This run uses the ASAP7 PDK with modified .lib files. The gates' delay, capacitance and power values were changed, so the results differ from those of the original ASAP7. The other PDK files (.lef, .gds, wire RC) are unchanged.

--- src/rtl/fan_run_scheduler_pkg.sv ---
// Shared encodings and default constants for the fan run scheduler.
// Imported by the scheduler top and its off-timer.
package fan_run_scheduler_pkg;

    typedef enum logic [1:0] {
        IDLE = 2'd0,
        SLEW = 2'd1,
        RUN  = 2'd2,
        STOP = 2'd3
    } state_e;

    localparam logic [1:0] LVL_OFF = 2'd0;
    localparam logic [1:0] LVL_1   = 2'd1;
    localparam logic [1:0] LVL_2   = 2'd2;
    localparam logic [1:0] LVL_3   = 2'd3;

    localparam logic [9:0] DEF_DUTY_L1   = 10'd300;
    localparam logic [9:0] DEF_DUTY_L2   = 10'd600;
    localparam logic [9:0] DEF_DUTY_L3   = 10'd900;
    localparam logic [9:0] DEF_RAMP_STEP = 10'd10;

    localparam logic [6:0] DEF_T_SW0 = 7'd10;
    localparam logic [6:0] DEF_T_SW1 = 7'd30;
    localparam logic [6:0] DEF_T_SW2 = 7'd60;

    localparam logic [3:0] PRESC_LAST = 4'd9;
    localparam logic [6:0] CSEC_MAX   = 7'd99;

endpackage

--- src/rtl/fan_off_timer.sv ---
// Off-timer countdown in seconds/centiseconds, one centisecond per ten 1 ms ticks.
// Expire is a combinational pulse on the tick that reaches 00.00.
module fan_off_timer
    import fan_run_scheduler_pkg::*;
(
    input  logic       i_clk,
    input  logic       i_reset,
    input  logic       i_load,
    input  logic [6:0] i_load_sec,
    input  logic       i_clear,
    input  logic       i_enable,
    input  logic       i_tick,
    output logic [6:0] o_sec,
    output logic [6:0] o_csec,
    output logic       o_active,
    output logic       o_expire
);

    logic [6:0] sec_q, sec_d;
    logic [6:0] csec_q, csec_d;
    logic [3:0] presc_q, presc_d;
    logic       active_q, active_d;
    logic       count;
    logic       dec;

    assign count    = active_q & i_enable & i_tick;
    assign dec      = count & (presc_q == PRESC_LAST);
    assign o_expire = dec & (sec_q == 7'd0) & (csec_q == 7'd1);

    always_comb begin
        sec_d    = sec_q;
        csec_d   = csec_q;
        presc_d  = presc_q;
        active_d = active_q;
        if (i_clear) begin
            sec_d    = 7'd0;
            csec_d   = 7'd0;
            presc_d  = 4'd0;
            active_d = 1'b0;
        end else if (i_load) begin
            sec_d    = i_load_sec;
            csec_d   = 7'd0;
            presc_d  = 4'd0;
            active_d = (i_load_sec != 7'd0);
        end else if (dec) begin
            presc_d = 4'd0;
            if (csec_q == 7'd0) begin
                csec_d = CSEC_MAX;
                sec_d  = sec_q - 7'd1;
            end else begin
                csec_d = csec_q - 7'd1;
            end
            if (o_expire)
                active_d = 1'b0;
        end else if (count) begin
            presc_d = presc_q + 4'd1;
        end
    end

    always_ff @(posedge i_clk) begin
        if (!i_reset) begin
            sec_q    <= 7'd0;
            csec_q   <= 7'd0;
            presc_q  <= 4'd0;
            active_q <= 1'b0;
        end else begin
            sec_q    <= sec_d;
            csec_q   <= csec_d;
            presc_q  <= presc_d;
            active_q <= active_d;
        end
    end

    assign o_sec    = sec_q;
    assign o_csec   = csec_q;
    assign o_active = active_q;

endmodule

--- src/rtl/fan_run_scheduler.sv ---
// Fan run controller: button-driven speed level, slewed PWM duty and timed auto-off.
// Duty and level are registered; the off-timer lives in fan_off_timer.
module fan_run_scheduler
    import fan_run_scheduler_pkg::*;
#(
    parameter logic [9:0] DUTY_L1   = DEF_DUTY_L1,
    parameter logic [9:0] DUTY_L2   = DEF_DUTY_L2,
    parameter logic [9:0] DUTY_L3   = DEF_DUTY_L3,
    parameter logic [9:0] RAMP_STEP = DEF_RAMP_STEP,
    parameter logic [6:0] T_SW0     = DEF_T_SW0,
    parameter logic [6:0] T_SW1     = DEF_T_SW1,
    parameter logic [6:0] T_SW2     = DEF_T_SW2
) (
    input  logic       i_clk,
    input  logic       i_reset,
    input  logic       i_tick_1ms,
    input  logic [4:0] i_button,
    input  logic [2:0] i_fansw,
    output logic [1:0] o_speed_level,
    output logic [9:0] o_duty,
    output logic       o_running,
    output logic       o_timer_active,
    output logic [6:0] o_remain_sec,
    output logic [6:0] o_remain_csec
);

    state_e     state_q, state_d;
    logic [1:0] level_q, level_d;
    logic [9:0] target_q, target_d;
    logic [9:0] duty_q, duty_d;

    logic       btn_off, btn_rearm;
    logic [1:0] btn_spd;
    logic [9:0] spd_duty, duty_step;
    logic [6:0] load_sec;
    logic       reached;
    logic       tmr_load, tmr_clear, tmr_en, tmr_expire;

    assign btn_off   = i_button[0];
    assign btn_spd   = btn_off     ? LVL_OFF :
                       i_button[3] ? LVL_3   :
                       i_button[2] ? LVL_2   :
                       i_button[1] ? LVL_1   : LVL_OFF;
    assign btn_rearm = i_button[4] & ~|i_button[3:0];

    assign spd_duty = (btn_spd == LVL_3) ? DUTY_L3 :
                      (btn_spd == LVL_2) ? DUTY_L2 : DUTY_L1;
    assign load_sec = i_fansw[2] ? T_SW2 :
                      i_fansw[1] ? T_SW1 :
                      i_fansw[0] ? T_SW0 : 7'd0;

    // Snap to target when within one step so the ramp never overshoots or wraps
    always_comb begin
        if (duty_q < target_q)
            duty_step = (target_q - duty_q <= RAMP_STEP) ? target_q
                                                         : duty_q + RAMP_STEP;
        else
            duty_step = (duty_q - target_q <= RAMP_STEP) ? target_q
                                                         : duty_q - RAMP_STEP;
    end
    assign reached = (duty_step == target_q);
    assign tmr_en  = (state_q == SLEW) || (state_q == RUN);

    always_comb begin
        state_d   = state_q;
        level_d   = level_q;
        target_d  = target_q;
        duty_d    = duty_q;
        tmr_load  = 1'b0;
        tmr_clear = 1'b0;
        unique case (state_q)
            IDLE, STOP: begin
                if (btn_spd != LVL_OFF) begin
                    level_d  = btn_spd;
                    target_d = spd_duty;
                    tmr_load = 1'b1;
                    state_d  = SLEW;
                end else if (state_q == STOP && i_tick_1ms) begin
                    duty_d = duty_step;
                    if (reached)
                        state_d = IDLE;
                end
            end
            SLEW, RUN: begin
                if (state_q == SLEW && i_tick_1ms)
                    duty_d = duty_step;
                if (btn_off || tmr_expire) begin
                    level_d   = LVL_OFF;
                    target_d  = 10'd0;
                    tmr_clear = 1'b1;
                    state_d   = STOP;
                end else if (btn_spd != LVL_OFF && btn_spd != level_q) begin
                    level_d  = btn_spd;
                    target_d = spd_duty;
                    state_d  = SLEW;
                end else begin
                    tmr_load = btn_rearm;
                    if (state_q == SLEW && i_tick_1ms && reached)
                        state_d = RUN;
                end
            end
            default: state_d = IDLE;
        endcase
    end

    always_ff @(posedge i_clk) begin
        if (!i_reset) begin
            state_q  <= IDLE;
            level_q  <= LVL_OFF;
            target_q <= 10'd0;
            duty_q   <= 10'd0;
        end else begin
            state_q  <= state_d;
            level_q  <= level_d;
            target_q <= target_d;
            duty_q   <= duty_d;
        end
    end

    fan_off_timer u_timer (
        .i_clk      (i_clk),
        .i_reset    (i_reset),
        .i_load     (tmr_load),
        .i_load_sec (load_sec),
        .i_clear    (tmr_clear),
        .i_enable   (tmr_en),
        .i_tick     (i_tick_1ms),
        .o_sec      (o_remain_sec),
        .o_csec     (o_remain_csec),
        .o_active   (o_timer_active),
        .o_expire   (tmr_expire)
    );

    assign o_speed_level = level_q;
    assign o_duty        = duty_q;
    assign o_running     = (state_q != IDLE);

endmodule

--- config.mk ---
export PLATFORM = asap7
export DESIGN_NAME = fan_run_scheduler
export DESIGN_NICKNAME = d
export VERILOG_FILES = /design/src/rtl/fan_run_scheduler_pkg.sv /design/src/rtl/fan_off_timer.sv /design/src/rtl/fan_run_scheduler.sv
export SDC_FILE = /design/constraint.sdc
export NUM_CORES = 1
export LEC_CHECK = 0
export BC_NLDM_LIB_FILES = /design/modified/asap7sc7p5t_AO_RVT_FF_nldm_211120.lib /design/modified/asap7sc7p5t_INVBUF_RVT_FF_nldm_220122.lib /design/modified/asap7sc7p5t_OA_RVT_FF_nldm_211120.lib /design/modified/asap7sc7p5t_SIMPLE_RVT_FF_nldm_211120.lib /design/modified/asap7sc7p5t_SEQ_RVT_FF_nldm_220123.lib
export BUFFER_PORTS_ARGS = -buffer_cell BUFx2_ASAP7_75t_R
export CELL_PAD_IN_SITES_DETAIL_PLACEMENT = 2
export CELL_PAD_IN_SITES_GLOBAL_PLACEMENT = 2
export CORE_MARGIN = 1.2
export CORE_UTILIZATION = 30
export CORNER = BC
export CTS_BUF_LIST = BUFx4_ASAP7_75t_R BUFx8_ASAP7_75t_R
export CTS_CLUSTER_DIAMETER = 15
export DETAILED_ROUTE_END_ITERATION = 8
export PLACE_DENSITY_LB_ADDON = 0.05
export REMOVE_ABC_BUFFERS = 1
export SYNTH_ARGS = -nofsm -noshare
export SYNTH_HDL_FRONTEND = slang
export SYNTH_SLANG_ARGS = --single-unit
--- constraint.sdc ---
# times in ps, capacitances in fF
create_clock -name i_clk -period 850 [get_ports i_clk]
set_clock_uncertainty 10 [all_clocks]
set_input_delay 127.5 -clock i_clk [delete_from_list [all_inputs] [get_ports i_clk]]
set_output_delay 127.5 -clock i_clk [all_outputs]
set_load 0.5 [all_outputs]
--- asap7_excerpts/config.mk ---
# Some lines of asap7/config.mk
# A value set with ?= is a default, which the design's own settings replace.
export DONT_USE_CELLS          = *x1p*_ASAP7* *xp*_ASAP7*
export DONT_USE_CELLS          += SDF* ICG*
export IO_PLACER_H             ?= M4
export IO_PLACER_V             ?= M5
export MIN_ROUTING_LAYER       ?= M2
export MIN_CLK_ROUTING_LAYER   ?= M4
export MAX_ROUTING_LAYER       ?= M7
--- asap7_excerpts/tech.lef ---
# Some lines of asap7/lef/asap7_tech_1x_201209.lef
LAYER M2
  TYPE ROUTING ;
  DIRECTION HORIZONTAL ;
  WIDTH 0.018 ;
  PITCH 0.045 0.036 ;
END M2
LAYER M3
  TYPE ROUTING ;
  DIRECTION VERTICAL ;
  PITCH 0.036 ;
  WIDTH 0.018 ;
END M3
LAYER M4
  TYPE ROUTING ;
  DIRECTION HORIZONTAL ;
  PITCH 0.048 ;
  WIDTH 0.024 ;
END M4
LAYER M5
  TYPE ROUTING ;
  DIRECTION VERTICAL ;
  PITCH 0.048 ;
  WIDTH 0.024 ;
END M5
LAYER M6
  TYPE ROUTING ;
  DIRECTION HORIZONTAL ;
  PITCH 0.064 ;
  WIDTH 0.032 ;
END M6
LAYER M7
  TYPE ROUTING ;
  DIRECTION VERTICAL ;
  PITCH 0.064 ;
  WIDTH 0.032 ;
  TYPE ROUTING ;
  DIRECTION VERTICAL ;
END M7
# Some lines of asap7/lef/asap7sc7p5t_28_R_1x_220121a.lef
SITE asap7sc7p5t
  CLASS CORE ;
  SIZE 0.054 BY 0.270 ;
END asap7sc7p5t
--- asap7_excerpts/setRC.tcl ---
# Some lines of asap7/setRC.tcl
# Resistance in kohm and capacitance in fF, per um of wire. Final timing uses extracted values instead.
set_layer_rc -layer M2 -resistance 4.62311E-02 -capacitance 1.84542E-01
set_layer_rc -layer M3 -resistance 3.63251E-02 -capacitance 1.53955E-01
set_layer_rc -layer M4 -resistance 2.03083E-02 -capacitance 1.89434E-01
set_layer_rc -layer M5 -resistance 1.93005E-02 -capacitance 1.71593E-01
set_layer_rc -layer M6 -resistance 1.18619E-02 -capacitance 1.76146E-01
set_layer_rc -layer M7 -resistance 1.25311E-02 -capacitance 1.47030E-01
set_wire_rc -signal -resistance 3.23151E-02 -capacitance 1.73323E-01
set_wire_rc -clock -resistance 5.13971E-02 -capacitance 1.44549E-01
--- asap7_excerpts/modified/cells.lib ---
/* Modified .lib (not the original ASAP7 values) */
/* An excerpt, not the whole library; the values are the modified ones that the flow read. Cells:
   for some kinds of gate, the type with the most total area after synthesis of the first run. Some
   cells of the worst setup path after synthesis of the first run are included. Delay tables are
   given for some arcs of that path, cut to the rows and columns near its slews and loads. Where
   several tables fit an arc's edges, the slowest sets its delay; tables that set no delay on this
   path are left out. The other tables are samples, cut to their first index points. Units and
   nominal conditions, the same in each file, are given once. Everything else is left out. */
/* /design/modified/asap7sc7p5t_AO_RVT_FF_nldm_211120.lib (modified) */
library (asap7sc7p5t_AO_RVT_FF_nldm_211120) {
  delay_model : table_lookup;
  capacitive_load_unit (1,ff);
  leakage_power_unit : "1pW";
  time_unit : "1ps";
  voltage_unit : "1V";
  nom_voltage : 0.77;
  lu_table_template (delay_template_7x7_x1) {
    variable_1 : input_net_transition;
    variable_2 : total_output_net_capacitance;
  }
  cell (AO21x1_ASAP7_75t_R) {
    area : 0.08748;
    leakage_power () {
      value : 116.461;
    }
    pin (Y) {
      direction : output;
      function : "(A1 * A2) + (B)";
      max_capacitance : 46.08;
    }
    pin (A1) {
      direction : input;
      capacitance : 0.694409;
    }
    pin (A2) {
      direction : input;
      capacitance : 0.710274;
    }
    pin (B) {
      direction : input;
      capacitance : 0.710599;
    }
  }
  cell (AO32x1_ASAP7_75t_R) {
    area : 0.11664;
    pin (Y) {
      direction : output;
      function : "(A1 * A2 * A3) + (B1 * B2)";
      max_capacitance : 46.08;
      timing () {
        related_pin : "A3";
        timing_sense : positive_unate;
        timing_type : combinational;
        when : "(A1 * A2 * B1 * !B2)";
        cell_fall (delay_template_7x7_x1) {
          index_1 ("5, 10");
          index_2 ("0.72, 1.44");
          values ( \
            "18.5369, 20.6367", \
            "19.5379, 21.6424" \
          );
        }
      }
    }
    pin (A1) {
      direction : input;
      capacitance : 0.622645;
    }
    pin (A2) {
      direction : input;
      capacitance : 0.526105;
    }
    pin (A3) {
      direction : input;
      capacitance : 0.579542;
    }
    pin (B1) {
      direction : input;
      capacitance : 0.544218;
    }
    pin (B2) {
      direction : input;
      capacitance : 0.49626;
    }
  }
}
/* /design/modified/asap7sc7p5t_INVBUF_RVT_FF_nldm_220122.lib (modified) */
library (asap7sc7p5t_INVBUF_RVT_FF_nldm_211120) {
  lu_table_template (delay_template_7x7_x1) {
    variable_1 : input_net_transition;
    variable_2 : total_output_net_capacitance;
  }
  cell (BUFx2_ASAP7_75t_R) {
    area : 0.0729;
    leakage_power () {
      value : 102.635;
    }
    pin (Y) {
      direction : output;
      function : "A";
      max_capacitance : 92.16;
    }
    pin (A) {
      direction : input;
      capacitance : 0.594353;
    }
  }
  cell (BUFx3_ASAP7_75t_R) {
    area : 0.08748;
    pin (Y) {
      direction : output;
      function : "A";
      max_capacitance : 92.16;
      timing () {
        related_pin : "A";
        timing_sense : positive_unate;
        timing_type : combinational;
        cell_fall (delay_template_7x7_x1) {
          index_1 ("5, 10");
          index_2 ("2.88, 5.76, 11.52, 23.04");
          values ( \
            "8.96071, 10.7264, 13.8449, 19.7444", \
            "10.0105, 11.7718, 14.8915, 20.7999" \
          );
        }
      }
    }
    pin (A) {
      direction : input;
      capacitance : 0.714318;
    }
  }
  cell (INVx1_ASAP7_75t_R) {
    area : 0.04374;
    leakage_power () {
      value : 28.3761;
    }
    pin (Y) {
      direction : output;
      function : "!A";
      max_capacitance : 46.08;
      timing () {
        related_pin : "A";
        timing_sense : negative_unate;
        timing_type : combinational;
        cell_fall (delay_template_7x7_x1) {
          index_1 ("5, 10, 20, 40");
          index_2 ("0.72, 1.44, 2.88");
          values ( \
            "3.52017, 4.78409, 7.29701", \
            "4.43282, 5.95253, 8.52727", \
            "5.58105, 7.62015, 10.7692", \
            "7.01327, 9.76253, 14.0207" \
          );
        }
      }
    }
    pin (A) {
      direction : input;
      capacitance : 0.799948;
    }
  }
}
/* /design/modified/asap7sc7p5t_OA_RVT_FF_nldm_211120.lib (modified) */
library (asap7sc7p5t_OA_RVT_FF_nldm_211120) {
  lu_table_template (delay_template_7x7_x1) {
    variable_1 : input_net_transition;
    variable_2 : total_output_net_capacitance;
  }
  power_lut_template (power_template_7x7_x1) {
    variable_1 : input_transition_time;
    variable_2 : total_output_net_capacitance;
  }
  cell (OA211x2_ASAP7_75t_R) {
    area : 0.11664;
    leakage_power () {
      value : 134.041;
    }
    pin (Y) {
      direction : output;
      function : "(A1 * B * C) + (A2 * B * C)";
      max_capacitance : 92.16;
      timing () {
        related_pin : "C";
        timing_sense : positive_unate;
        timing_type : combinational;
        when : "(A1 * !A2 * B)";
        cell_rise (delay_template_7x7_x1) {
          index_1 ("10, 20, 40");
          index_2 ("1.44, 2.88, 5.76");
          values ( \
            "22.6424, 25.7538, 30.9141", \
            "24.1095, 27.2047, 32.3538", \
            "26.3868, 29.5464, 34.7641" \
          );
        }
      }
      internal_power () {
        related_pin : "C";
        when : "(!A1 * A2 * B)";
        rise_power (power_template_7x7_x1) {
          index_1 ("5, 10");
          index_2 ("1.44, 2.88");
          values ( \
            "0.357969, 0.367327", \
            "0.354649, 0.363691" \
          );
        }
      }
    }
    pin (A1) {
      direction : input;
      capacitance : 0.795514;
    }
    pin (A2) {
      direction : input;
      capacitance : 0.838516;
    }
    pin (B) {
      direction : input;
      capacitance : 0.642415;
    }
    pin (C) {
      direction : input;
      capacitance : 0.657474;
    }
  }
}
/* /design/modified/asap7sc7p5t_SIMPLE_RVT_FF_nldm_211120.lib (modified) */
library (asap7sc7p5t_SIMPLE_RVT_FF_nldm_250407) {
  lu_table_template (delay_template_7x7) {
    variable_1 : input_net_transition;
    variable_2 : total_output_net_capacitance;
  }
  power_lut_template (power_template_7x7) {
    variable_1 : input_transition_time;
    variable_2 : total_output_net_capacitance;
  }
  cell (AND2x2_ASAP7_75t_R) {
    area : 0.08748;
    cell_leakage_power : 112.409;
    leakage_power () {
      value : 112.409;
    }
    pin (Y) {
      direction : output;
      function : "(A * B)";
      max_capacitance : 92.16;
    }
    pin (A) {
      direction : input;
      capacitance : 0.74084;
    }
    pin (B) {
      direction : input;
      capacitance : 0.755884;
    }
  }
  cell (AND4x1_ASAP7_75t_R) {
    area : 0.10206;
    pin (Y) {
      direction : output;
      function : "(A * B * C * D)";
      max_capacitance : 46.08;
      timing () {
        related_pin : "A";
        timing_sense : positive_unate;
        timing_type : combinational;
        cell_rise (delay_template_7x7) {
          index_1 ("20, 40");
          index_2 ("1.44, 2.88, 5.76");
          values ( \
            "17.4447, 20.7201, 26.4382", \
            "20.0548, 23.4251, 29.2382" \
          );
        }
      }
    }
    pin (A) {
      direction : input;
      capacitance : 0.861443;
    }
    pin (B) {
      direction : input;
      capacitance : 0.804155;
    }
    pin (C) {
      direction : input;
      capacitance : 0.801865;
    }
    pin (D) {
      direction : input;
      capacitance : 0.825373;
    }
  }
  cell (MAJx2_ASAP7_75t_R) {
    area : 0.13122;
    cell_leakage_power : 158.86;
    leakage_power () {
      value : 158.86;
    }
    pin (Y) {
      direction : output;
      function : "(A * B) + (A * C) + (B * C)";
      max_capacitance : 92.16;
      timing () {
        related_pin : "A";
        timing_sense : positive_unate;
        timing_type : combinational;
        cell_rise (delay_template_7x7) {
          index_1 ("5, 10");
          index_2 ("1.44, 2.88");
          values ( \
            "12.8943, 14.8892", \
            "14.0149, 16.0068" \
          );
        }
      }
    }
    pin (A) {
      direction : input;
      capacitance : 0.719497;
    }
    pin (B) {
      direction : input;
      capacitance : 1.36326;
    }
    pin (C) {
      direction : input;
      capacitance : 1.174;
    }
  }
  cell (NAND2x1_ASAP7_75t_R) {
    area : 0.08748;
    cell_leakage_power : 79.5949;
    leakage_power () {
      value : 79.5949;
    }
    pin (Y) {
      direction : output;
      function : "(!A) + (!B)";
      max_capacitance : 46.08;
      timing () {
        related_pin : "B";
        timing_sense : negative_unate;
        timing_type : combinational;
        cell_rise (delay_template_7x7) {
          index_1 ("10, 20");
          index_2 ("1.44, 2.88, 5.76");
          values ( \
            "7.83395, 10.9733, 17.0873", \
            "10.1436, 13.6392, 19.7645" \
          );
        }
      }
    }
    pin (A) {
      direction : input;
      capacitance : 1.33794;
    }
    pin (B) {
      direction : input;
      capacitance : 1.33988;
    }
  }
  cell (NOR2x1_ASAP7_75t_R) {
    area : 0.08748;
    cell_leakage_power : 47.7078;
    leakage_power () {
      value : 47.7078;
    }
    pin (Y) {
      direction : output;
      function : "(!A * !B)";
      max_capacitance : 46.08;
      timing () {
        related_pin : "A";
        timing_sense : negative_unate;
        timing_type : combinational;
        cell_rise (delay_template_7x7) {
          index_1 ("5, 10");
          index_2 ("0.72, 1.44, 2.88");
          values ( \
            "5.28561, 6.75721, 9.63547", \
            "6.23502, 7.75359, 10.6463" \
          );
        }
      }
    }
    pin (A) {
      direction : input;
      capacitance : 1.62327;
    }
    pin (B) {
      direction : input;
      capacitance : 1.64524;
    }
  }
  cell (OR2x2_ASAP7_75t_R) {
    area : 0.08748;
    pin (Y) {
      direction : output;
      function : "(A) + (B)";
      max_capacitance : 92.16;
      timing () {
        related_pin : "B";
        timing_sense : positive_unate;
        timing_type : combinational;
        cell_rise (delay_template_7x7) {
          index_1 ("5, 10, 20");
          index_2 ("1.44, 2.88");
          values ( \
            "7.97869, 9.36525", \
            "8.87537, 10.2593", \
            "10.5134, 11.8957" \
          );
        }
      }
    }
    pin (A) {
      direction : input;
      capacitance : 0.637272;
    }
    pin (B) {
      direction : input;
      capacitance : 0.634967;
    }
  }
  cell (OR3x1_ASAP7_75t_R) {
    area : 0.08748;
    cell_leakage_power : 107.026;
    leakage_power () {
      value : 107.026;
    }
    pin (Y) {
      direction : output;
      function : "(A) + (B) + (C)";
      max_capacitance : 46.08;
    }
    pin (A) {
      direction : input;
      capacitance : 0.725601;
    }
    pin (B) {
      direction : input;
      capacitance : 0.680638;
    }
    pin (C) {
      direction : input;
      capacitance : 0.717357;
    }
  }
  cell (XNOR2x2_ASAP7_75t_R) {
    area : 0.16038;
    cell_leakage_power : 208.393;
    leakage_power () {
      value : 208.393;
    }
    pin (Y) {
      direction : output;
      function : "(A * B) + (!A * !B)";
      max_capacitance : 92.16;
      timing () {
        related_pin : "A";
        timing_sense : non_unate;
        timing_type : combinational;
        cell_rise (delay_template_7x7) {
          index_1 ("5, 10, 20");
          index_2 ("1.44, 2.88, 5.76");
          values ( \
            "11.8191, 13.1115, 15.4319", \
            "12.4777, 13.7732, 16.0912", \
            "13.6304, 14.9242, 17.2482" \
          );
        }
      }
      internal_power () {
        related_pin : "B";
        rise_power (power_template_7x7) {
          index_1 ("5, 10, 20");
          index_2 ("1.44, 2.88, 5.76");
          values ( \
            "1.89626, 1.92619, 1.95159", \
            "1.87815, 1.90628, 1.93324", \
            "1.86717, 1.89587, 1.92307" \
          );
        }
      }
    }
    pin (A) {
      direction : input;
      capacitance : 1.51514;
    }
    pin (B) {
      direction : input;
      capacitance : 1.42008;
    }
  }
}
/* /design/modified/asap7sc7p5t_SEQ_RVT_FF_nldm_220123.lib (modified) */
library (asap7sc7p5t_SEQ_RVT_FF_nldm_220123) {
  lu_table_template (delay_template_7x7) {
    variable_1 : input_net_transition;
    variable_2 : total_output_net_capacitance;
  }
  power_lut_template (passive_power_template_7x1) {
    variable_1 : input_transition_time;
  }
  cell (DFFHQNx1_ASAP7_75t_R) {
    area : 0.2916;
    leakage_power () {
      value : 192.893;
    }
    pin (QN) {
      direction : output;
      function : "IQN";
      max_capacitance : 46.08;
      timing () {
        related_pin : "CLK";
        timing_sense : non_unate;
        timing_type : rising_edge;
        cell_rise (delay_template_7x7) {
          index_1 ("5, 10, 20");
          index_2 ("0.72, 1.44");
          values ( \
            "20.2529, 22.2517", \
            "21.1967, 23.1716", \
            "22.735, 24.735" \
          );
        }
      }
    }
    pin (CLK) {
      direction : input;
      capacitance : 0.725594;
      internal_power () {
        when : "(!D * !QN)";
        fall_power (passive_power_template_7x1) {
          index_1 ("5, 10, 20");
          values ( \
            "1.2336, 1.22364, 1.21478" \
          );
        }
      }
    }
    pin (D) {
      direction : input;
      capacitance : 0.863676;
    }
    ff (IQN,IQNN) {
      clocked_on : "CLK";
      next_state : "!D";
    }
  }
}
(results with the modified .lib)
# Use of the excerpt's cells after synthesis of the first run
# cell count total_area_um2
set synth_cell_usage {}
lappend synth_cell_usage {DFFHQNx1 38 11.081}
lappend synth_cell_usage {XNOR2x2 34 5.453}
lappend synth_cell_usage {OA211x2 25 2.916}
lappend synth_cell_usage {AND2x2 32 2.799}
lappend synth_cell_usage {NAND2x1 29 2.537}
lappend synth_cell_usage {AO21x1 24 2.100}
lappend synth_cell_usage {INVx1 43 1.881}
lappend synth_cell_usage {BUFx2 18 1.312}
lappend synth_cell_usage {OR3x1 15 1.312}
lappend synth_cell_usage {NOR2x1 14 1.225}
lappend synth_cell_usage {OR2x2 10 0.875}
lappend synth_cell_usage {AO32x1 7 0.816}
lappend synth_cell_usage {BUFx3 9 0.787}
lappend synth_cell_usage {MAJx2 5 0.656}
lappend synth_cell_usage {AND4x1 6 0.612}
lappend synth_cell_usage {{other types (34)} 157 19.683}
lappend synth_cell_usage {{all cells} 466 56.046}

# Slew, load and delay along the worst setup path after synthesis of the first run
# No wires, ideal clock.
dict set report synth_path_start {
  kind {in2reg}
  port_arrival_ps 127.5
}
# cell pins edge_in_out in_slew_ps fanout load_cap_fF arc_delay_ps
set synth_arcs {}
lappend synth_arcs {INVx1 {A to Y} {rise to fall} 0.0 3 1.99 4.6}
lappend synth_arcs {OR4x1 {C to Y} {fall to fall} 7.8 1 0.71 15.0}
lappend synth_arcs {BUFx3 {A to Y} {fall to fall} 5.8 7 7.57 11.9}
lappend synth_arcs {INVx1 {A to Y} {fall to rise} 10.2 1 0.83 5.2}
lappend synth_arcs {AND4x1 {D to Y} {rise to rise} 6.1 5 5.26 24.7}
lappend synth_arcs {AND4x1 {A to Y} {rise to rise} 24.9 2 2.64 20.8}
lappend synth_arcs {OR2x2 {B to Y} {rise to rise} 14.8 3 2.81 11.0}
lappend synth_arcs {OR4x1 {B to Y} {rise to rise} 6.9 6 5.90 14.8}
lappend synth_arcs {INVx1 {A to Y} {rise to fall} 21.9 1 0.58 5.3}
lappend synth_arcs {AO32x1 {A3 to Y} {fall to fall} 6.2 1 0.59 18.4}
lappend synth_arcs {BUFx2 {A to Y} {fall to fall} 6.9 3 3.28 10.9}
lappend synth_arcs {BUFx3 {A to Y} {fall to fall} 7.4 10 13.77 15.5}
lappend synth_arcs {NAND2x1 {B to Y} {fall to rise} 16.6 2 2.03 10.7}
lappend synth_arcs {OA211x2 {C to Y} {rise to rise} 13.2 1 0.86 21.9}
dict set report synth_path_end {
  arrival_time_ps 318.3
  t_required_ps 830.8
  slack_ps 512.5
}

(results with the modified .lib)
==> results.sh, run 1 <==
export IMPL_async_reset_ff_frac=0
export IMPL_die_w_um=16.1
export IMPL_core_um2=184
export IMPL_wl_mm=1.46
export IMPL_drc=0
export IMPL_dp_hpwl_mm=1.13
export IMPL_sw_frac_of_total=0.414
export IMPL_postCtsSetupBuffers=0
export IMPL_firstDrtPassIters=4
export IMPL_cp_start_kind="flop"
export IMPL_pwr_share_clk=0.068
export IMPL_cts_sinks=38
export IMPL_htree_levels=2
export IMPL_io_pins=39
export IMPL_clock_latency_ps=30
export IMPL_post_route_period_util=0.451
export IMPL_max_freq_mhz=2610
export IMPL_tns_ps=0
export IMPL_cpPeakStageDelay_ps=63
export IMPL_ys_seq_area_frac=0.198
export IMPL_arrival_ps=398
export IMPL_netlist_area_um2=56.0
export IMPL_layout_common_cells="INVx1, BUFx2, DFFHQNx1, XNOR2x2, AND2x2"
export IMPL_synth_area_top_cells="DFFHQNx1, XNOR2x2, OA211x2"
export IMPL_yosysWarnings=1
export IMPL_clkSlewWorstSetupHoldPaths_ps=16
export IMPL_diodes=0
export IMPL_ys_seq_elements=38
export IMPL_cts_root_buf="BUFx4"
export IMPL_grt_max_degree=21
export IMPL_detail_route_wl_per_cell_um=2.53
export IMPL_route_vias_total=4197
export IMPL_initial_core_util=0.305
export IMPL_hold_class="flop to flop"
export IMPL_die_area_um2=258
export IMPL_placed_cell_area_um2=58.6
export IMPL_final_area_um2=59.4
export IMPL_die_h_um=16.1
export IMPL_critPathRequiredTime_ps=865
export IMPL_slowest_stage="OA211x2"
export IMPL_reg2reg_to="state_q[1]$_SDFFE_PN0P_"
export IMPL_avgSynthCellArea_um2=0.120
export IMPL_layout_min_cycle_time_ps=384
export IMPL_max_cap_violations=0
export IMPL_vias_per_cell=7.26
export IMPL_cts_buffer_depth=2
export IMPL_cts_buffers=5
export IMPL_drive_gt1_frac=0.446
export IMPL_worstMarginPinSlew_ps=114
export IMPL_hp_start="u_timer.presc_q[0]$_SDFFE_PP0P_"
export IMPL_slew_headroom=0.643
export IMPL_r2r_cells=12
export IMPL_status="complete, no violations"
export IMPL_portBuffers=38
export IMPL_p_sw_w=0.000299
export IMPL_setup_viol=0
export IMPL_hold_end="u_timer.presc_q[0]$_SDFFE_PP0P_"
export IMPL_yosysUniqueCellTypes=49
export IMPL_internal_power_w=0.000422
export IMPL_layout_nets=490
export IMPL_leakage_nw=49.4
export IMPL_pwr_share_seq=0.239
export IMPL_area_delta_synth_final_pct=5.96
export IMPL_rrSetupSlack_ps=466
export IMPL_critical_path_top_delay_family="compound AO/OA/AOI/OAI gates"
export IMPL_ir_drop_mv=1.86
export IMPL_end_kind="flop"
export IMPL_syn_inst=466
export IMPL_cts_hold_buf=0
export IMPL_synth_top_area_share=0.198
export IMPL_rsz0062_at_grt="false"
export IMPL_routabilityCongestion=0.544
export IMPL_cp_max_fo=13
export IMPL_grt_pass1_vias=4191
export IMPL_min_path_cells=2
export IMPL_post_cts_resized=0
export IMPL_crit_chain="AND2x2 > FAx1 > OA211x2 > AO21x1 > AND3x1 > AOI211x1 > AND4x1 > OA33x2 > AND5x1 > AND5x2 > AO31x2 > AND4x2"
export IMPL_cts_tree="done"
export IMPL_yosysTopAreaCell="DFFHQNx1"
export IMPL_synth_top_flop_cell="DFFHQNx1"
export IMPL_layout_commonest_cell="INVx1"
export IMPL_num_rows=50
export IMPL_grtUsageTotal=0.0694
export IMPL_worstReg2RegStart="o_duty[2]$_SDFFE_PN0P_"
export IMPL_path_buf_inv=0
export IMPL_slew_violations=0
export IMPL_critPathKind="flop to flop"
export IMPL_drtIter0Drc=112
export IMPL_p_comb_frac=0.692
export IMPL_overflow=0
export IMPL_grt_pass1_wl_mm=2.27
export IMPL_final_hold_violation_count=0
export IMPL_powerDensity_mw_per_mm2=12100
export IMPL_ant_nets=0
[cells by family (layout without fill, tap and decap cells)]
family,count (synthesis),count (layout),synth area share
simple gates,161,161,0.281
compound gates,130,130,0.278
buf+inv,87,99,0.101
xor+xnor,43,43,0.123
flops,38,38,0.198
fa+ha+maj,7,7,0.0190
[metrics by stage]
stage | worst slack [ps] | util | total power [W] | hold WS, ps | cells
after CTS | 467 | 0.323 | 0.000725 | 20.1 | 578
final | 466 | 0.323 | 0.000721 | 20.2 | 578
after floorplan | 477 | - | 0.000622 | 18.7 | 432
after global placement | 446 | 0.319 | 0.000677 | 19.9 | 570
after global routing | 454 | 0.323 | 0.000745 | 21.1 | 578
after detailed placement | 443 | 0.319 | 0.000677 | 19.8 | 570
[worst max-delay path by stage]
stage	slack (ps)	endpoint	from	cells past startpoint
after detailed placement	443	u_timer.o_csec[1]$_SDFFE_PP0P_	i_tick_1ms	12
after global routing	454	state_q[1]$_SDFFE_PN0P_	o_duty[2]$_SDFFE_PN0P_	12
final	466	state_q[1]$_SDFFE_PN0P_	o_duty[2]$_SDFFE_PN0P_	12
after CTS	467	state_q[1]$_SDFFE_PN0P_	o_duty[2]$_SDFFE_PN0P_	12
after floorplan	477	u_timer.o_csec[1]$_SDFFE_PP0P_	i_tick_1ms	11
after global placement	446	u_timer.o_csec[1]$_SDFFE_PP0P_	i_tick_1ms	12
[synthesized netlist by cell type (all sizes together), types with 8 or more instances]
cell type / instances
DFFHQN: 38
XNOR2: 35
XOR2: 8
OA21: 25
AND3: 29
OA211: 25
AOI21: 11
OAI21: 9
NOR2: 14
OR2: 10
OR3: 15
NAND2: 31
AO21: 25
AND2: 32
INV: 53
BUF: 34
[tightest hold or removal path, stage by stage (launching register included)]
cell and delay [ps]:
DFFHQNx1 24, NAND2x1 5, AND3x1 8
[layout make-up]
cell class | instances | area [um^2]
Clock buffer | 5 | 0.510
Clock inverter | 3 | 0.233
Fill cell | 1060 | 124
Inverter | 53 | 2.55
Multi-Input combinational cell | 341 | 39.3
Sequential cell | 38 | 11.1
Tap cell | 100 | 2.92
Timing Repair Buffer | 38 | 2.77
[per-layer routing]
metal  global-route usage  vias to the layer above  wire [um]
M1                      -                     1645          -
M2                  0.158                     2390        636
M3                  0.145                      133        730
M4                 0.0180                       29         66
M5                 0.0144                        0         27
M6                      0                        0          0
M7                      0                        -          0
[flip-flops by register name, summed over array words and instances (netlist names)]
signal,count
o_duty,10
o_speed_level,2
state_q,2
target_q,5
u_timer.o_active,1
u_timer.o_csec,7
u_timer.o_sec,7
u_timer.presc_q,4
[power groups by stage]
| stage | logic (W) | clock network (W) | registers (W) |
|---|---|---|---|
| 2_1_floorplan | 0.000450 | 0 | 0.000172 |
| 3_5_place_dp | 0.000500 | 0 | 0.000177 |
| 3_3_place_gp | 0.000500 | 0 | 0.000177 |
| 6_report | 0.000499 | 0.0000491 | 0.000172 |
| 4_1_cts | 0.000502 | 0.0000506 | 0.000173 |
| 5_1_grt | 0.000518 | 0.0000524 | 0.000174 |
Power figures use the tool's default switching activity.
==> inputs of run 2 (changes only) <==
--- a/config.mk
+++ b/config.mk
@@ -5,6 +5,7 @@
 export SDC_FILE = /design/constraint.sdc
 export NUM_CORES = 1
 export LEC_CHECK = 0
+export ABC_AREA = 1
 export BC_NLDM_LIB_FILES = /design/modified/asap7sc7p5t_AO_RVT_FF_nldm_211120.lib /design/modified/asap7sc7p5t_INVBUF_RVT_FF_nldm_220122.lib /design/modified/asap7sc7p5t_OA_RVT_FF_nldm_211120.lib /design/modified/asap7sc7p5t_SIMPLE_RVT_FF_nldm_211120.lib /design/modified/asap7sc7p5t_SEQ_RVT_FF_nldm_220123.lib
 export BUFFER_PORTS_ARGS = -buffer_cell BUFx2_ASAP7_75t_R
 export CELL_PAD_IN_SITES_DETAIL_PLACEMENT = 2
==> constraint.sdc (replaced) <==
# times in ps, capacitances in fF
create_clock -name i_clk -period 325 [get_ports i_clk]
set_clock_uncertainty 10 [all_clocks]
set_input_delay 48.75 -clock i_clk [delete_from_list [all_inputs] [get_ports i_clk]]
set_output_delay 48.75 -clock i_clk [all_outputs]
set_load 0.5 [all_outputs]
(results with the modified .lib)
==> results.sh, run 2 <==
export IMPL_status="complete, no violations"
export IMPL_synth_area_top_cells="DFFHQNx1, XOR2x2, AOI21x1"
export IMPL_grt_max_degree=13
export IMPL_powerDensity_mw_per_mm2=28600
export IMPL_ys_seq_area_frac=0.194
export IMPL_tns_ps=0
export IMPL_initial_core_util=0.308
export IMPL_cp_max_fo=11
export IMPL_hold_class="flop to flop"
export IMPL_diodes=0
export IMPL_num_rows=50
export IMPL_multi_input_area_um2=39.1
export IMPL_cts_buffer_depth=2
export IMPL_arrival_ps=309
export IMPL_dr_wl_m3_um=805
export IMPL_critPathKind="flop to flop"
export IMPL_yosysWarnings=1
export IMPL_synth_top_area_share=0.194
export IMPL_largest_reg_flops=10
export IMPL_yosysUniqueCellTypes=42
export IMPL_cp_start_kind="flop"
export IMPL_hold_end="u_timer.presc_q[2]$_SDFFE_PP0P_"
export IMPL_die_w_um=16.2
export IMPL_avgSynthCellArea_um2=0.111
export IMPL_rsz0062_at_grt="false"
export IMPL_ant_nets=0
export IMPL_die_h_um=16.2
export IMPL_fillers=1151
export IMPL_dp_hpwl_mm=1.26
export IMPL_post_route_period_util=0.915
export IMPL_wl_m4_um=60
export IMPL_slew_headroom=0.793
export IMPL_synth_common_cells="INVx1, AOI21x1, NAND2x1, AND2x2, AND3x1"
export IMPL_cts_buffers=5
export IMPL_area_delta_synth_final_pct=8.35
export IMPL_firstDrtPassIters=4
export IMPL_end_kind="flop"
export IMPL_netlist_area_um2=57.1
export IMPL_routabilityCongestion=0.550
export IMPL_drive_gt1_frac=0.377
export IMPL_setup_viol=0
export IMPL_yosysTopAreaCell="DFFHQNx1"
export IMPL_clkSlewWorstSetupHoldPaths_ps=15
export IMPL_layout_common_cells="INVx1, AOI21x1, NAND2x1, AND2x2, AND3x1"
export IMPL_core_um2=185
export IMPL_async_reset_ff_frac=0
export IMPL_whs_ps=22.4
export IMPL_worstMarginPinSlew_ps=66.2
export IMPL_ys_seq_elements=38
export IMPL_clock_latency_ps=30
export IMPL_grt_pass1_vias=4253
export IMPL_grtUsageTotal=0.0715
export IMPL_cts_root_buf="BUFx4"
export IMPL_critPathRequiredTime_ps=337
export IMPL_worstReg2RegStart="target_q[8]$_SDFFE_PN0P_"
export IMPL_ir_drop_mv=4.90
export IMPL_rrSetupSlack_ps=27
export IMPL_layout_min_cycle_time_ps=298
export IMPL_cts_sinks=38
export IMPL_syn_inst=512
export IMPL_die_area_um2=262
export IMPL_reg2reg_to="state_q[1]$_SDFFE_PN0P_"
export IMPL_wl_mm=1.51
export IMPL_postCtsSetupBuffers=0
export IMPL_layout_commonest_cell="INVx1"
export IMPL_max_cap_violations=0
export IMPL_max_freq_mhz=3360
export IMPL_detail_route_wl_per_cell_um=2.33
export IMPL_htree_levels=2
export IMPL_io_pins=39
export IMPL_overflow=0
export IMPL_final_hold_violation_count=0
export IMPL_layout_nets=561
export IMPL_p_total_w=0.00177
export IMPL_r2r_cells=19
export IMPL_cts_tree="done"
export IMPL_min_path_cells=2
export IMPL_vias_per_cell=6.43
export IMPL_slew_violations=0
export IMPL_grt_pass1_wl_mm=2.34
export IMPL_register_area_um2=11.1
export IMPL_drtIter0Drc=74
export IMPL_portBuffers=38
export IMPL_route_vias_total=4176
export IMPL_hp_start="u_timer.presc_q[2]$_SDFFE_PP0P_"
export IMPL_leakage_nw=54.9
export IMPL_wl_m2_um=621
export IMPL_drc=0
export IMPL_synth_top_flop_cell="DFFHQNx1"
export IMPL_post_cts_resized=0
export IMPL_synth_most_common_cell="INVx1"
export IMPL_cts_hold_buf=0
run 2: worst max-delay path by stage:
stage                                   from                 endpoint  slack [ps]  cells past startpoint
floorplan           target_q[8]$_SDFFE_PN0P_  state_q[0]$_SDFFE_PN0P_          41                     19
global placement    target_q[8]$_SDFFE_PN0P_  state_q[0]$_SDFFE_PN0P_          34                     18
detailed placement  target_q[8]$_SDFFE_PN0P_  state_q[1]$_SDFFE_PN0P_          28                     18
CTS                 target_q[8]$_SDFFE_PN0P_  state_q[1]$_SDFFE_PN0P_          27                     19
global route        target_q[8]$_SDFFE_PN0P_  state_q[1]$_SDFFE_PN0P_          16                     19
finish              target_q[8]$_SDFFE_PN0P_  state_q[1]$_SDFFE_PN0P_          27                     19
run 2: report_power, final:
group,switching (W),internal [W],total [W]
Clock,0.0000875,0.0000411,0.000129
Sequential,0.0000318,0.000350,0.000382
Combinational,0.000673,0.000587,0.00126
Total,0.000793,0.000978,0.00177
run 2: layout make-up:
cell class	instances	share of cell area
Inverter	91	0.0724
Clock buffer	5	0.00825
Sequential cell	38	0.179
Timing Repair Buffer	47	0.0575
Multi-Input combinational cell	365	0.632
Tap cell	100	0.0472
Clock inverter	3	0.00377
run 2: worst max-delay path, stage by stage (launching register included):
cell      delay (ps)
DFFHQNx1          35
INVx4             13
AND2x4            13
FAx1              26
OR2x2             16
AND2x2            10
AOI21x1            8
NAND2x1            7
AND3x1            36
NAND2x1           14
AND2x2            13
OR3x1             12
NAND2x1           11
XOR2x2            14
NAND2x2            7
NOR2x1             8
AOI21x1            9
OR2x2             11
NAND2x1            5
AOI21x1            8
run 2: kinds of logic (layout without fill, tap and decap cells):
logic type / after synthesis / in the layout / synth area share
AND/OR/NAND/NOR: 210 / 210 / 0.347
buffers and inverters: 109 / 146 / 0.121
AO/OA/AOI/OAI: 104 / 104 / 0.195
XOR/XNOR: 44 / 44 / 0.124
flip-flops: 38 / 38 / 0.194
adder cells (fa/ha/maj): 7 / 7 / 0.0187
run 2: per-layer routing:
layer,vias up,global-route usage,share of wire
M1,1709,-,-
M2,2339,0.152,0.41
M3,104,0.160,0.53
M4,24,0.0189,0.040
M5,0,0.0119,0.017
M6,0,0,0
M7,-,0,0
run 2: stage by stage:
step | area, um^2 | worst slack, ps | util | instances
6_report | 61.8 | 27.5 | 0.334 | 649
5_1_grt | 61.8 | 16.4 | 0.334 | 649
4_1_cts | 61.8 | 26.8 | 0.334 | 649
3_5_place_dp | 61.1 | 28.3 | 0.330 | 641
3_3_place_gp | 61.1 | 33.9 | 0.330 | 641
2_1_floorplan | 54.6 | 41.1 | - | 494
==> inputs of run 3 (changes only) <==
--- a/config.mk
+++ b/config.mk
@@ -7,7 +7,6 @@
 export LEC_CHECK = 0
 export ABC_AREA = 1
 export BC_NLDM_LIB_FILES = /design/modified/asap7sc7p5t_AO_RVT_FF_nldm_211120.lib /design/modified/asap7sc7p5t_INVBUF_RVT_FF_nldm_220122.lib /design/modified/asap7sc7p5t_OA_RVT_FF_nldm_211120.lib /design/modified/asap7sc7p5t_SIMPLE_RVT_FF_nldm_211120.lib /design/modified/asap7sc7p5t_SEQ_RVT_FF_nldm_220123.lib
-export BUFFER_PORTS_ARGS = -buffer_cell BUFx2_ASAP7_75t_R
 export CELL_PAD_IN_SITES_DETAIL_PLACEMENT = 2
 export CELL_PAD_IN_SITES_GLOBAL_PLACEMENT = 2
 export CORE_MARGIN = 1.2
@@ -16,6 +15,7 @@
 export CTS_BUF_LIST = BUFx4_ASAP7_75t_R BUFx8_ASAP7_75t_R
 export CTS_CLUSTER_DIAMETER = 15
 export DETAILED_ROUTE_END_ITERATION = 8
+export DONT_BUFFER_PORTS = 1
 export PLACE_DENSITY_LB_ADDON = 0.05
 export REMOVE_ABC_BUFFERS = 1
 export SYNTH_ARGS = -nofsm -noshare
(results with the modified .lib)
==> results.sh, run 3 (same netlist as run 2, synthesis figures left out) <==
export IMPL_status="complete, no violations"
export IMPL_ant_nets=0
export IMPL_cts_tree="done"
export IMPL_post_cts_resized=0
export IMPL_max_freq_mhz=3300
export IMPL_layout_common_cells="INVx1, AOI21x1, NAND2x1, AND2x2, AND3x1"
export IMPL_tns_ps=0
export IMPL_critPathKind="flop to flop"
export IMPL_io_pins=39
export IMPL_core_um2=185
export IMPL_firstDrtPassIters=2
export IMPL_htree_levels=2
export IMPL_wl_mm=1.53
export IMPL_final_util=0.319
export IMPL_final_hold_violation_count=0
export IMPL_grt_pass1_vias=4034
export IMPL_routabilityCongestion=0.562
export IMPL_wl_m2_um=618
export IMPL_grtUsageTotal=0.0717
export IMPL_drive_gt1_frac=0.331
export IMPL_ir_drop_mv=4.66
export IMPL_layout_min_cycle_time_ps=303
export IMPL_num_rows=50
export IMPL_cp_max_fo=11
export IMPL_clkSlewWorstSetupHoldPaths_ps=16
export IMPL_diodes=0
export IMPL_powerDensity_mw_per_mm2=29600
export IMPL_initial_core_util=0.308
export IMPL_cp_start_kind="flop"
export IMPL_largest_reg_flops=10
export IMPL_grtUsagem3=0.159
export IMPL_layout_commonest_cell="INVx1"
export IMPL_cts_buffers=5
export IMPL_overflow=0
export IMPL_die_w_um=16.2
export IMPL_cts_sinks=38
export IMPL_dp_hpwl_mm=1.29
export IMPL_cts_root_buf="BUFx4"
export IMPL_post_route_period_util=0.932
export IMPL_postCtsSetupBuffers=0
export IMPL_grtUsagem4=0.0229
export IMPL_m2_usage=0.148
export IMPL_dr_wl_m3_um=798
export IMPL_die_h_um=16.2
export IMPL_area_delta_synth_final_pct=3.40
export IMPL_critPathRequiredTime_ps=337
export IMPL_vias_per_cell=6.63
export IMPL_grt_pass1_wl_mm=2.31
export IMPL_end_kind="flop"
export IMPL_wl_m4_um=77
export IMPL_portBuffers=0
export IMPL_max_cap_violations=0
export IMPL_cts_hold_buf=0
export IMPL_drtIter0Drc=38
export IMPL_cts_buffer_depth=2
export IMPL_drc=0
export IMPL_leakage_nw=52.3
export IMPL_arrival_ps=315
export IMPL_hold_class="primary input to flop"
export IMPL_die_area_um2=262
export IMPL_layout_nets=523
export IMPL_grt_max_degree=13
export IMPL_detail_route_wl_per_cell_um=2.50
export IMPL_route_vias_total=4051
export IMPL_slew_headroom=0.787
export IMPL_worstMarginPinSlew_ps=68.3
export IMPL_clock_latency_ps=30
export IMPL_setup_viol=0
export IMPL_grt_busiest_layer="M3"
export IMPL_rsz0062_at_grt="false"
export IMPL_slew_violations=0
-- run 3: changes by cell type in the layout (fill, tap and decap cells not counted) --
cell   before  now
INVx2       4    6
BUFx2      38    0
INVx3       5    4
INVx5       1    0
-- run 3: path summary, 6_finish.rpt --
check	to	cells after the start	startpoint	slack, ps
min	target_q[7]$_SDFFE_PN0P_	1	i_reset	10
max	state_q[0]$_SDFFE_PN0P_	19	target_q[8]$_SDFFE_PN0P_	22
min reg2reg	u_timer.presc_q[2]$_SDFFE_PP0P_	2	u_timer.presc_q[2]$_SDFFE_PP0P_	23
max reg2reg	state_q[0]$_SDFFE_PN0P_	19	target_q[8]$_SDFFE_PN0P_	22
-- run 3: cell type report --
| class | instances | area, um^2 |
|---|---|---|
| Sequential cell | 38 | 11.1 |
| Multi-Input combinational cell | 365 | 39.1 |
| Clock buffer | 5 | 0.510 |
| Tap cell | 100 | 2.92 |
| Clock inverter | 3 | 0.175 |
| Timing Repair Buffer | 9 | 0.787 |
| Fill cell | 1114 | 126 |
| Inverter | 91 | 4.48 |
-- run 3: report_power, final --
part / internal [W] / total (W) / switching [W]
Clock: 0.0000388 / 0.000121 / 0.0000825
Combinational: 0.000575 / 0.00124 / 0.000668
Sequential: 0.000350 / 0.000384 / 0.0000339
Total: 0.000964 / 0.00175 / 0.000784
-- run 3: per-layer routing --
layer  up-vias  part of all wire
M1        1633                 -
M2        2298              0.40
M3          94              0.52
M4          26             0.050
M5           0             0.021
M6           0                 0
M7           -                 0
-- run 3: metrics by stage --
stage | power, W | cell area, um^2 | worst slack, ps | std cells | hold slack (ps)
6_report | 0.00175 | 59.0 | 22.1 | 611 | 10.2
5_1_grt | 0.00181 | 59.0 | 9.79 | 611 | 9.02
4_1_cts | 0.00176 | 59.0 | 22.8 | 611 | 9.21
3_5_place_dp | 0.00164 | 58.3 | 23.9 | 603 | 23.3
3_3_place_gp | 0.00165 | 58.3 | 25.8 | 603 | 22.3
2_1_floorplan | 0.00152 | 54.6 | 41.1 | 494 | 20.4
-- run 3: worst max-delay path, cell delays in order, from the launching register on --
cell	delay (ps)
DFFHQNx1	35
INVx4	13
AND2x4	13
FAx1	27
OR2x2	16
AND2x2	11
AOI21x1	8
NAND2x1	7
AND3x1	36
NAND2x1	14
AND2x2	13
OR3x1	12
NAND2x1	11
XOR2x2	14
NAND2x2	8
NOR2x1	8
AOI21x1	9
OR2x2	11
NAND2x1	6
AOI21x1	8
